==> config.mk <==
export PLATFORM = ihp-sg13g2
export DESIGN_NAME = dmem_arbiter
export DESIGN_NICKNAME = d
export VERILOG_FILES = /design/src/rtl/dmem_arb_pkg.sv /design/src/rtl/arb_tag_pipe.sv /design/src/rtl/dmem_arbiter.sv
export SDC_FILE = /design/constraint.sdc
export NUM_CORES = 1
export LEC_CHECK = 0
export ABC_CLOCK_PERIOD_IN_PS = 2670
export CORE_MARGIN = 20
export CORE_UTILIZATION = 50
export CTS_CLUSTER_DIAMETER = 80
export DETAILED_ROUTE_END_ITERATION = 16
export DONT_BUFFER_PORTS = 1
export SYNTH_ARGS = -nofsm -noshare
export SYNTH_HDL_FRONTEND = slang
export SYNTH_HIERARCHICAL = 1
export SYNTH_SLANG_ARGS = --single-unit
export TNS_END_PERCENT = 10
==> constraint.sdc <==
create_clock -name clock -period 2.67 [get_ports clock]
set_input_delay 0.534 -clock clock [delete_from_list [all_inputs] [get_ports clock]]
set_output_delay 0.534 -clock clock [all_outputs]
set_load 0.02 [all_outputs]
==> src/rtl/dmem_arb_pkg.sv <==
// Shared types for the dmem arbiter: request owner, read-return tag and
// the width of the G starvation counter.
package dmem_arb_pkg;

    localparam int STARVE_CNT_W = 4;
    localparam logic [STARVE_CNT_W-1:0] STARVE_MAX = '1;

    typedef enum logic {
        OWN_P = 1'b0,
        OWN_G = 1'b1
    } owner_e;

    typedef struct packed {
        logic   valid;
        owner_e owner;
    } tag_t;

    localparam tag_t TAG_IDLE = '{valid: 1'b0, owner: OWN_P};

endpackage

==> src/rtl/arb_tag_pipe.sv <==
// RD_LAT-deep shift register of read tags; its output marks which port owns
// the dmem q word currently on the bus.
module arb_tag_pipe
    import dmem_arb_pkg::*;
#(
    parameter int RD_LAT = 1
) (
    input  logic clock,
    input  logic reset,
    input  tag_t tag_i,
    output tag_t tag_o
);

    tag_t stage_q [RD_LAT];

    // NOTE: the tag stages are reset (unlike a data RAM) so a read in flight at
    // reset can never raise rvalid afterwards; non-blocking keeps the shift order-independent.
    always_ff @(posedge clock or negedge reset) begin
        if (!reset) begin
            for (int i = 0; i < RD_LAT; i++) begin
                stage_q[i] <= TAG_IDLE;
            end
        end else begin
            stage_q[0] <= tag_i;
            for (int i = 1; i < RD_LAT; i++) begin
                stage_q[i] <= stage_q[i-1];
            end
        end
    end

    assign tag_o = stage_q[RD_LAT-1];

endmodule

==> src/rtl/dmem_arbiter.sv <==
// Shares the single-port dmem between the processor data port (P) and the
// game engine (G): one grant per clock, tagged read returns, bounded G starvation.
module dmem_arbiter
    import dmem_arb_pkg::*;
#(
    parameter int ADDR_W     = 12,
    parameter int DATA_W     = 32,
    parameter int RD_LAT     = 1,
    parameter int STARVE_LIM = 3,
    parameter int G_WR_EN    = 1
) (
    input  logic              clock,
    input  logic              reset,
    input  logic              p_req,
    input  logic              p_wren,
    input  logic [ADDR_W-1:0] p_addr,
    input  logic [DATA_W-1:0] p_wdata,
    output logic              p_gnt,
    output logic              p_rvalid,
    output logic [DATA_W-1:0] p_rdata,
    input  logic              g_req,
    input  logic              g_wren,
    input  logic [ADDR_W-1:0] g_addr,
    input  logic [DATA_W-1:0] g_wdata,
    output logic              g_gnt,
    output logic              g_rvalid,
    output logic [DATA_W-1:0] g_rdata,
    output logic              g_err,
    output logic [ADDR_W-1:0] mem_addr,
    output logic [DATA_W-1:0] mem_wdata,
    output logic              mem_wren,
    input  logic [DATA_W-1:0] mem_q
);

    localparam logic G_WR_OK = (G_WR_EN != 0);
    localparam logic [STARVE_CNT_W-1:0] LIM = STARVE_CNT_W'(STARVE_LIM);

    logic [STARVE_CNT_W-1:0] starve_q, starve_d;
    logic g_err_q, g_err_d;
    logic g_wins;
    tag_t tag_push, tag_out;

    // NOTE: every output gets a default first so no path through this block infers a latch.
    always_comb begin
        g_wins    = (starve_q >= LIM);
        // Grants are gated by reset so nothing is issued while the arbiter is held.
        p_gnt     = reset & p_req & (~g_req | ~g_wins);
        g_gnt     = reset & g_req & (~p_req | g_wins);
        mem_addr  = '0;
        mem_wdata = '0;
        mem_wren  = 1'b0;
        if (p_gnt) begin
            mem_addr  = p_addr;
            mem_wdata = p_wdata;
            mem_wren  = p_wren;
        end else if (g_gnt) begin
            mem_addr  = g_addr;
            mem_wdata = g_wdata;
            mem_wren  = g_wren & G_WR_OK;
        end
        g_err_d        = g_gnt & g_wren & ~G_WR_OK;
        tag_push.valid = (p_gnt & ~p_wren) | (g_gnt & ~g_wren);
        tag_push.owner = g_gnt ? OWN_G : OWN_P;
    end

    always_comb begin
        starve_d = starve_q;
        if (g_gnt) begin
            starve_d = '0;
        end else if (g_req && starve_q != STARVE_MAX) begin
            starve_d = starve_q + STARVE_CNT_W'(1);
        end
    end

    always_ff @(posedge clock or negedge reset) begin
        if (!reset) begin
            starve_q <= '0;
            g_err_q  <= 1'b0;
        end else begin
            starve_q <= starve_d;
            g_err_q  <= g_err_d;
        end
    end

    arb_tag_pipe #(
        .RD_LAT (RD_LAT)
    ) u_tag_pipe (
        .clock (clock),
        .reset (reset),
        .tag_i (tag_push),
        .tag_o (tag_out)
    );

    assign p_rvalid = tag_out.valid && (tag_out.owner == OWN_P);
    assign g_rvalid = tag_out.valid && (tag_out.owner == OWN_G);
    assign p_rdata  = mem_q;
    assign g_rdata  = mem_q;
    assign g_err    = g_err_q;

endmodule

==> results.sh, run 1 <==
export IMPL_final_cell_mix="91 x nand4_1, 48 x nand3_1, 47 x o21ai_1, 47 x buf_1"
export IMPL_drcViolationCount=0
export IMPL_drive_above_1_share=0.0272
export IMPL_dp_cells=364
export IMPL_regToRegSetupSlack_ns=1.60
export IMPL_r2r_end="u_tag_pipe/tag_o[0]"
export IMPL_gr_usage_all_layers=0.0800
export IMPL_cts_tree="done"
export IMPL_fill_cells=633
export IMPL_skew_ns=0.000614
export IMPL_slowest_stage="nand4_1"
export IMPL_wl_per_cell_um=33.6
export IMPL_dp_hpwl_um=9970
export IMPL_syn_avg_cell_area_um2=11.2
export IMPL_gp_congestion=0.589
export IMPL_p_leak_uw=0.337
export IMPL_core_mm2=0.00934
export IMPL_first_global_vias=2606
export IMPL_cts_hold_buf=0
export IMPL_rows=25
export IMPL_synthCells=440
export IMPL_die_area_mm2=0.0194
export IMPL_max_freq_mhz=495
export IMPL_critPathLaunch="starve_q[2]"
export IMPL_cpPeakStageDelay_ns=0.29
export IMPL_period_needed_ns=2.02
export IMPL_ys_flop_type="dfrbpq_1"
export IMPL_setup_viol=0
export IMPL_hold_start="starve_q[1]"
export IMPL_post_place_ws_ns=0.710
export IMPL_cts_sinks=6
export IMPL_fin_setup_tns_ns=0
export IMPL_firstDrtPassIters=4
export IMPL_final_common_cell="nand4_1"
export IMPL_p_per_area_mw_per_mm2=209
export IMPL_multi_input_area_mm2=0.00327
export IMPL_critPathLaunchType="register"
export IMPL_crit_fanout=8
export IMPL_clk_transition_reported_paths_ns=0.03
export IMPL_ys_warn_count=4
export IMPL_drtAntennaViolNets=0
export IMPL_clockBufferDepth=2
export IMPL_holdWs_ns=0.345
export IMPL_reg2reg_from="starve_q[2]"
export IMPL_cts_repair_resized=0
export IMPL_cts_root_buf="buf_4"
export IMPL_grt_pass1_wl_um=18300
export IMPL_synth_seq_area_share=0.0598
export IMPL_hold_viol=0
export IMPL_nWellTaps=0
export IMPL_syn_cell_area_mm2=0.00492
export IMPL_port_buffers=0
export IMPL_numCtsBuffers=3
export IMPL_antenna_found_initial=0
export IMPL_critPathKind="register to output pin"
export IMPL_via_count=2899
export IMPL_drt_total_wl_um=12300
export IMPL_fp_dieW_um=139
export IMPL_fin_cells=367
export IMPL_post_cts_setup_buffers=0
export IMPL_max_cap_violations=0
export IMPL_rsz0062_at_grt="false"
export IMPL_reg2reg_depth=4
export IMPL_crit_top_cell="buf_1"
export IMPL_crit_path_end="mem_wdata[18]"
export IMPL_cts_max_level=1
export IMPL_initial_core_util=0.526
export IMPL_syn_num_nets=566
export IMPL_gr_total_overflow=0
export IMPL_n_antenna_cell=0
export IMPL_grt_max_degree=147
export IMPL_via_per_inst=7.90
export IMPL_crit_path_cell_trace="or2_1, buf_1, buf_4, buf_1, o21ai_1, nand4_1"
export IMPL_drv_slew=0
export IMPL_register_area_um2=294
export IMPL_ir_drop_mv=1.50
export IMPL_worstPathRequired_ns=2.14
export IMPL_clkLatencyLatePin_ns=0.16
export IMPL_maxSlewHeadroom=0.862
export IMPL_status="finished, final reports clean"
export IMPL_ys_seq_elements=6
export IMPL_worstMarginPinSlew_ns=0.347
export IMPL_ios=240
export IMPL_timing_final_crit_share=0.756
export IMPL_drv_fanout=0
export IMPL_nets=495
export IMPL_min_path_type="register to register"
export IMPL_die_height_um=139
export IMPL_synth_cell_type_count=25
export IMPL_worstPathArrival_ns=1.49
export IMPL_setup_slack_ns=0.650
export IMPL_area_growth_synth_to_final_pct=-18.4
export IMPL_drt_iter0_drc=257
export IMPL_setup_worst_path_end_class="output pin"
==> through the flow <==
stage / util / area, µm² / total power, µW
final: 0.430 / 4010 / 839
after detailed placement: 0.425 / 3970 / 775
after CTS: 0.430 / 4010 / 837
after floorplan: - / 4920 / 842
after global routing: 0.430 / 4010 / 897
after global placement: 0.425 / 3970 / 762
==> kinds of logic after synthesis <==
family,synth area share
AND/OR/NAND/NOR,0.558
AO/OA/AOI/OAI,0.108
other,0.00148
flip-flops,0.0598
buffers and inverters,0.273
==> power by group <==
part / internal, µW / switching [µW] / total, µW
logic: 169 / 433 / 601
clock network: 40.9 / 20.8 / 62.0
registers: 156 / 19.9 / 176
==> cell type report <==
class / instances / share of cell area
clock buffer: 3 / 0.0108
inverter: 2 / 0.00271
multi-input combinational: 304 / 0.816
sequential: 6 / 0.0732
tie: 1 / 0.00181
timing repair buffer: 51 / 0.0954
==> critical path, delay by kind of cell, from the launching register on <==
kind	cells	cell delay (ns)
buffers and inverters	3	0.46
AOI/OAI and AO/OA	1	0.13
DFF	1	0.23
and+or+nand+nor	2	0.51
==> sequential cells by signal, summed over array words and instances (netlist names) <==
name	cells
starve_q	4
u_tag_pipe/tag_o	2
==> Yosys cell counts (3+ instances only) <==
cell type	instances	area, µm²
nand4_1	91	991
buf_1	76	552
nand3_1	48	435
o21ai_1	47	426
and3_1	46	584
nand3b_1	46	584
buf_2	25	227
buf_8	16	377
buf_4	9	131
a21oi_1	6	54.4
and2_1	6	54.4
dfrbpq_1	6	294
nor2b_1	3	27.2
==> worst min-delay path by stage <==
stage                       end  slack [ns]  cells after the start
floorplan           starve_q[1]        0.30                      2
global placement    starve_q[1]        0.32                      2
detailed placement  starve_q[1]        0.34                      1
CTS                 starve_q[1]        0.35                      1
global route        starve_q[1]        0.36                      1
finish              starve_q[1]        0.35                      1
==> routing by layer <==
layer | global-route usage | part of all wire | wire, µm | vias to the layer above
Metal3 | 0.117 | 0.43 | 5360 | 126
Metal2 | 0.212 | 0.53 | 6520 | 1331
Metal5 | 0 | 0.00024 | 3 | -
Metal4 | 0.00409 | 0.038 | 467 | 2
Metal1 | - | - | - | 1440
Note: power is estimated with default switching activity, not from simulation.
==> run 2: changes to the inputs <==
--- a/config.mk
+++ b/config.mk
@@ -5,12 +5,13 @@
 export SDC_FILE = /design/constraint.sdc
 export NUM_CORES = 1
 export LEC_CHECK = 0
-export ABC_CLOCK_PERIOD_IN_PS = 2670
+export ABC_CLOCK_PERIOD_IN_PS = 1680
 export CORE_MARGIN = 20
 export CORE_UTILIZATION = 50
 export CTS_CLUSTER_DIAMETER = 80
 export DETAILED_ROUTE_END_ITERATION = 16
 export DONT_BUFFER_PORTS = 1
+export PLACE_DENSITY = 0.66
 export SYNTH_ARGS = -nofsm -noshare
 export SYNTH_HDL_FRONTEND = slang
 export SYNTH_HIERARCHICAL = 1
==> constraint.sdc (replaced) <==
create_clock -name clock -period 1.68 [get_ports clock]
set_input_delay 0.336 -clock clock [delete_from_list [all_inputs] [get_ports clock]]
set_output_delay 0.336 -clock clock [all_outputs]
set_load 0.02 [all_outputs]
==> results.sh, run 2 (synthesis results as in run 1) <==
export IMPL_maxSlewHeadroom=0.870
export IMPL_wl_per_cell_um=31.8
export IMPL_nets=526
export IMPL_via_per_inst=7.69
export IMPL_crit_path_cell_trace="or2_1, buf_1, buf_4, o21ai_1, nand4_1"
export IMPL_cpPeakStageDelay_ns=0.29
export IMPL_worstPathArrival_ns=1.25
export IMPL_dp_cells=395
export IMPL_fin_setup_tns_ns=0
export IMPL_drt_metal2_wl_um=6650
export IMPL_fin_cells=398
export IMPL_gp_congestion=0.584
export IMPL_r2r_end="starve_q[3]"
export IMPL_regToRegSetupSlack_ns=0.73
export IMPL_final_cell_mix="91 x nand4_1, 64 x buf_1, 48 x nand3_1, 47 x o21ai_1"
export IMPL_period_needed_ns=1.58
export IMPL_largest_reg_flops=4
export IMPL_metal4_wirelength_um=638
export IMPL_first_global_vias=2740
export IMPL_grt_pass1_wl_um=18800
export IMPL_cts_max_level=1
export IMPL_timing_final_crit_share=0.941
export IMPL_dr_wl_metal3_um=5370
export IMPL_critPathKind="register to output pin"
export IMPL_drt_iter0_drc=199
export IMPL_ir_drop_mv=3.90
export IMPL_crit_buf_inv=2
export IMPL_core_mm2=0.00934
export IMPL_fp_dieW_um=139
export IMPL_setup_viol=0
export IMPL_setup_worst_path_end_class="output pin"
export IMPL_area_growth_synth_to_final_pct=-11.1
export IMPL_nWellTaps=0
export IMPL_n_antenna_cell=0
export IMPL_rows=25
export IMPL_drive_above_1_share=0.0603
export IMPL_post_cts_setup_buffers=0
export IMPL_clockBufferDepth=2
export IMPL_reg2reg_from="starve_q[0]"
export IMPL_critPathTopFamily="simple AND/OR/NAND/NOR gates"
export IMPL_dp_hpwl_um=10000
export IMPL_crit_fanout=8
export IMPL_clkLatencyLatePin_ns=0.16
export IMPL_drt_total_wl_um=12700
export IMPL_critPathLaunchType="register"
export IMPL_drv_fanout=0
export IMPL_gr_usage_all_layers=0.0824
export IMPL_status="finished, final reports clean"
export IMPL_regMostFlops="starve_q"
export IMPL_cts_root_buf="buf_4"
export IMPL_cts_hold_buf=0
export IMPL_gr_total_overflow=0
export IMPL_antenna_found_initial=0
export IMPL_drtAntennaViolNets=0
export IMPL_max_freq_mhz=632
export IMPL_grt_max_degree=147
export IMPL_via_count=3061
export IMPL_clk_transition_reported_paths_ns=0.03
export IMPL_slowest_stage="nand4_1"
export IMPL_skew_ns=0.00165
export IMPL_hold_viol=0
export IMPL_die_height_um=139
export IMPL_firstDrtPassIters=5
export IMPL_worstPathRequired_ns=1.34
export IMPL_drv_slew=0
export IMPL_drcViolationCount=0
export IMPL_cts_tree="done"
export IMPL_numCtsBuffers=3
export IMPL_p_per_area_mw_per_mm2=332
export IMPL_max_cap_violations=0
export IMPL_reg2reg_depth=5
export IMPL_initial_core_util=0.526
export IMPL_worstMarginPinSlew_ns=0.326
export IMPL_die_area_mm2=0.0194
export IMPL_rsz0062_at_grt="false"
export IMPL_port_buffers=0
export IMPL_cts_repair_resized=0
export IMPL_cts_sinks=6
export IMPL_min_path_type="input port to async pin"
export IMPL_final_common_cell="nand4_1"
export IMPL_ios=240
export IMPL_p_leak_uw=0.319
## run 2: area by class of cell
class / count / area [µm²]
tie: 1 / 7.26
clock buffer: 3 / 43.5
fill: 632 / 4970
inverter: 2 / 10.9
sequential: 6 / 294
multi-input combinational: 304 / 3270
timing repair buffer: 82 / 740
## run 2: how the worst max path moves through the flow
stage,from,to,slack (ns),cells past startpoint
detailed placement,reset,mem_wdata[12],0.21,6
CTS,starve_q[3],mem_wdata[22],0.08,5
floorplan,reset,mem_addr[10],0.36,7
finish,starve_q[3],mem_wdata[25],0.1,5
global placement,reset,mem_wdata[18],0.25,6
global route,starve_q[0],mem_wdata[9],0.006,5
## run 2: routing by layer
layer | vias to the layer above | share of wire | GRT usage
Metal5 | - | 0 | 0
Metal4 | 0 | 0.050 | 0.00601
Metal3 | 170 | 0.42 | 0.117
Metal1 | 1496 | - | -
Metal2 | 1395 | 0.53 | 0.220
## run 2: through the flow
step / hold WS [ns] / utilization / power, µW / cell area (µm²) / setup WS, ns
6_report: 0.277 / 0.468 / 1450 / 4370 / 0.0985
5_1_grt: 0.281 / 0.468 / 1550 / 4370 / 0.00589
4_1_cts: 0.289 / 0.468 / 1460 / 4370 / 0.0850
3_5_place_dp: 0.326 / 0.463 / 1360 / 4330 / 0.213
3_3_place_gp: 0.329 / 0.463 / 1330 / 4330 / 0.249
2_1_floorplan: 0.304 / - / 1340 / 4920 / 0.356
## run 2: report_power, final
group	internal, µW	switching [µW]
logic	352	720
clock network	64.9	32.1
registers	248	31.6
==> run 3: changes to the inputs <==
--- a/config.mk
+++ b/config.mk
@@ -5,13 +5,15 @@
 export SDC_FILE = /design/constraint.sdc
 export NUM_CORES = 1
 export LEC_CHECK = 0
+export ABC_AREA = 1
 export ABC_CLOCK_PERIOD_IN_PS = 1680
 export CORE_MARGIN = 20
 export CORE_UTILIZATION = 50
 export CTS_CLUSTER_DIAMETER = 80
 export DETAILED_ROUTE_END_ITERATION = 16
 export DONT_BUFFER_PORTS = 1
-export PLACE_DENSITY = 0.66
+export PLACE_DENSITY = 0.67
+export RECOVER_POWER = 25
 export SYNTH_ARGS = -nofsm -noshare
 export SYNTH_HDL_FRONTEND = slang
 export SYNTH_HIERARCHICAL = 1
==> results.sh, run 3 <==
export IMPL_status="finished, final reports clean"
export IMPL_fill_cells=334
export IMPL_crit_path_cell_trace="a21oi_2, nand2_2, nand2_2, buf_1, buf_1, nand3_1, nand2_1"
export IMPL_port_buffers=0
export IMPL_first_global_vias=1274
export IMPL_critPathLaunchType="register"
export IMPL_ys_flop_type="dfrbpq_1"
export IMPL_area_growth_synth_to_final_pct=-20.4
export IMPL_drive_above_1_share=0.257
export IMPL_post_cts_setup_buffers=0
export IMPL_cpPeakStageDelay_ns=0.22
export IMPL_synth_seq_area_share=0.111
export IMPL_largest_reg_flops=4
export IMPL_r2r_end="u_tag_pipe/tag_o[1]"
export IMPL_p_leak_uw=0.185
export IMPL_clk_transition_reported_paths_ns=0.03
export IMPL_fin_setup_tns_ns=0
export IMPL_timing_final_crit_share=0.912
export IMPL_period_needed_ns=1.53
export IMPL_grt_pass1_wl_um=9780
export IMPL_yosysTopAreaCellShare=0.190
export IMPL_hold_viol=0
export IMPL_die_height_um=113
export IMPL_core_mm2=0.00493
export IMPL_syn_cell_area_mm2=0.00264
export IMPL_worstPathArrival_ns=1.20
export IMPL_clkLatencyLatePin_ns=0.16
export IMPL_final_common_cell="nand2_1"
export IMPL_reg2reg_depth=8
export IMPL_dp_hpwl_um=6180
export IMPL_synth_top_area_cell="buf_1"
export IMPL_skew_ns=0.00125
export IMPL_gr_usage_all_layers=0.0722
export IMPL_syn_avg_cell_area_um2=10.1
export IMPL_regToRegSetupSlack_ns=0.62
export IMPL_rows=18
export IMPL_fp_dieW_um=113
export IMPL_cts_sinks=6
export IMPL_clockBufferDepth=2
export IMPL_drv_fanout=0
export IMPL_ir_drop_mv=2.96
export IMPL_p_per_area_mw_per_mm2=414
export IMPL_drt_total_wl_um=6870
export IMPL_reg2reg_from="starve_q[0]"
export IMPL_cts_max_level=1
export IMPL_via_per_inst=5.97
export IMPL_ys_seq_elements=6
export IMPL_cts_repair_resized=0
export IMPL_ys_warn_count=4
export IMPL_synthCells=262
export IMPL_final_area_mm2=0.00210
export IMPL_final_cell_mix="62 x nand2_1, 48 x nand3_1, 44 x nand2_2, 20 x buf_1, 6 x dfrbpq_1"
export IMPL_setup_worst_path_end_class="output pin"
export IMPL_synth_area_top_cells="buf_1 19%, nand2_2 18%, nand2_1 17%"
export IMPL_crit_fanout=7
export IMPL_drtAntennaViolNets=0
export IMPL_cts_hold_buf=0
export IMPL_post_place_ws_ns=0.280
export IMPL_via_count=1253
export IMPL_drv_slew=0
export IMPL_synth_most_common_cell="buf_1"
export IMPL_regMostFlops="starve_q"
export IMPL_grt_max_degree=9
export IMPL_cts_root_buf="buf_4"
export IMPL_syn_num_nets=388
export IMPL_wl_per_cell_um=32.7
export IMPL_numCtsBuffers=3
export IMPL_gp_congestion=0.642
export IMPL_slowest_stage="dfrbpq_1"
export IMPL_cts_tree="done"
export IMPL_n_antenna_cell=0
export IMPL_drt_iter0_drc=61
export IMPL_antenna_found_initial=0
export IMPL_critPathKind="register to output pin"
export IMPL_ios=240
export IMPL_synth_cell_type_count=19
export IMPL_nWellTaps=0
export IMPL_firstDrtPassIters=4
export IMPL_min_path_type="input port to async pin"
export IMPL_max_freq_mhz=653
export IMPL_worstPathRequired_ns=1.34
export IMPL_worstMarginPinSlew_ns=0.246
export IMPL_gr_total_overflow=0
export IMPL_die_area_mm2=0.0127
export IMPL_setup_slack_ns=0.148
export IMPL_rsz0062_at_grt="false"
export IMPL_maxSlewHeadroom=0.902
export IMPL_placed_area_mm2=0.00206
export IMPL_drcViolationCount=0
export IMPL_nets=338
export IMPL_setup_viol=0
export IMPL_yosys_top_cells_count="69 x buf_1, 62 x nand2_1, 48 x nand3_1"
export IMPL_initial_core_util=0.535
export IMPL_max_cap_violations=0
-- run 3: per-layer routing --
layer,wire [µm],up-vias,track usage
Metal4,150,2,0.00116
Metal5,8,-,0
Metal1,-,658,-
Metal3,3140,29,0.118
Metal2,3570,564,0.178
-- run 3: logic make-up after synthesis --
logic type,share of synthesized area
buffers and inverters,0.314
AO/OA/AOI/OAI,0.0158
other,0.00275
flip-flops,0.111
AND/OR/NAND/NOR,0.556
-- run 3: worst max path at each step --
stage,start,to,slack (ns)
6_report,starve_q[0],mem_addr[2],0.15
5_1_grt,starve_q[0],mem_wdata[1],0.04
4_1_cts,starve_q[0],mem_addr[2],0.13
3_5_place_dp,g_req,mem_wdata[26],0.28
3_3_place_gp,p_req,mem_addr[0],0.30
2_1_floorplan,p_req,mem_wdata[10],0.48
-- run 3: cell type report --
type / count / area, µm² / area share
inverters: 7 / 45.4 / 0.0216
repair buffers: 24 / 201 / 0.0959
tie cells: 1 / 7.26 / 0.00345
multi-input cells: 169 / 1510 / 0.718
clock buffers: 3 / 43.5 / 0.0207
flip-flops and latches: 6 / 294 / 0.140
-- run 3: critical path, delay by kind of cell, from the launching register on --
| family | cells | cell delay, ns |
|---|---|---|
| buffers and inverters | 2 | 0.32 |
| flip-flops | 1 | 0.22 |
| AND/OR/NAND/NOR | 4 | 0.36 |
| AO/OA/AOI/OAI | 1 | 0.13 |
-- run 3: power breakdown --
| part | internal [µW] | switching (µW) | total (µW) |
|---|---|---|---|
| sequential | 254 | 28.7 | 283 |
| combinational | 139 | 349 | 487 |
| clock | 65.0 | 34.0 | 99.2 |
| total | 458 | 411 | 869 |
-- run 3: stage by stage --
| step | total power, µW | hold WS (ns) | cells | utilization |
|---|---|---|---|---|
| 2_1_floorplan | 867 | 0.282 | 262 | - |
| 3_3_place_gp | 774 | 0.316 | 207 | 0.417 |
| 3_5_place_dp | 777 | 0.311 | 207 | 0.417 |
| 4_1_cts | 876 | 0.273 | 210 | 0.426 |
| 5_1_grt | 936 | 0.264 | 210 | 0.426 |
| 6_report | 869 | 0.271 | 210 | 0.426 |
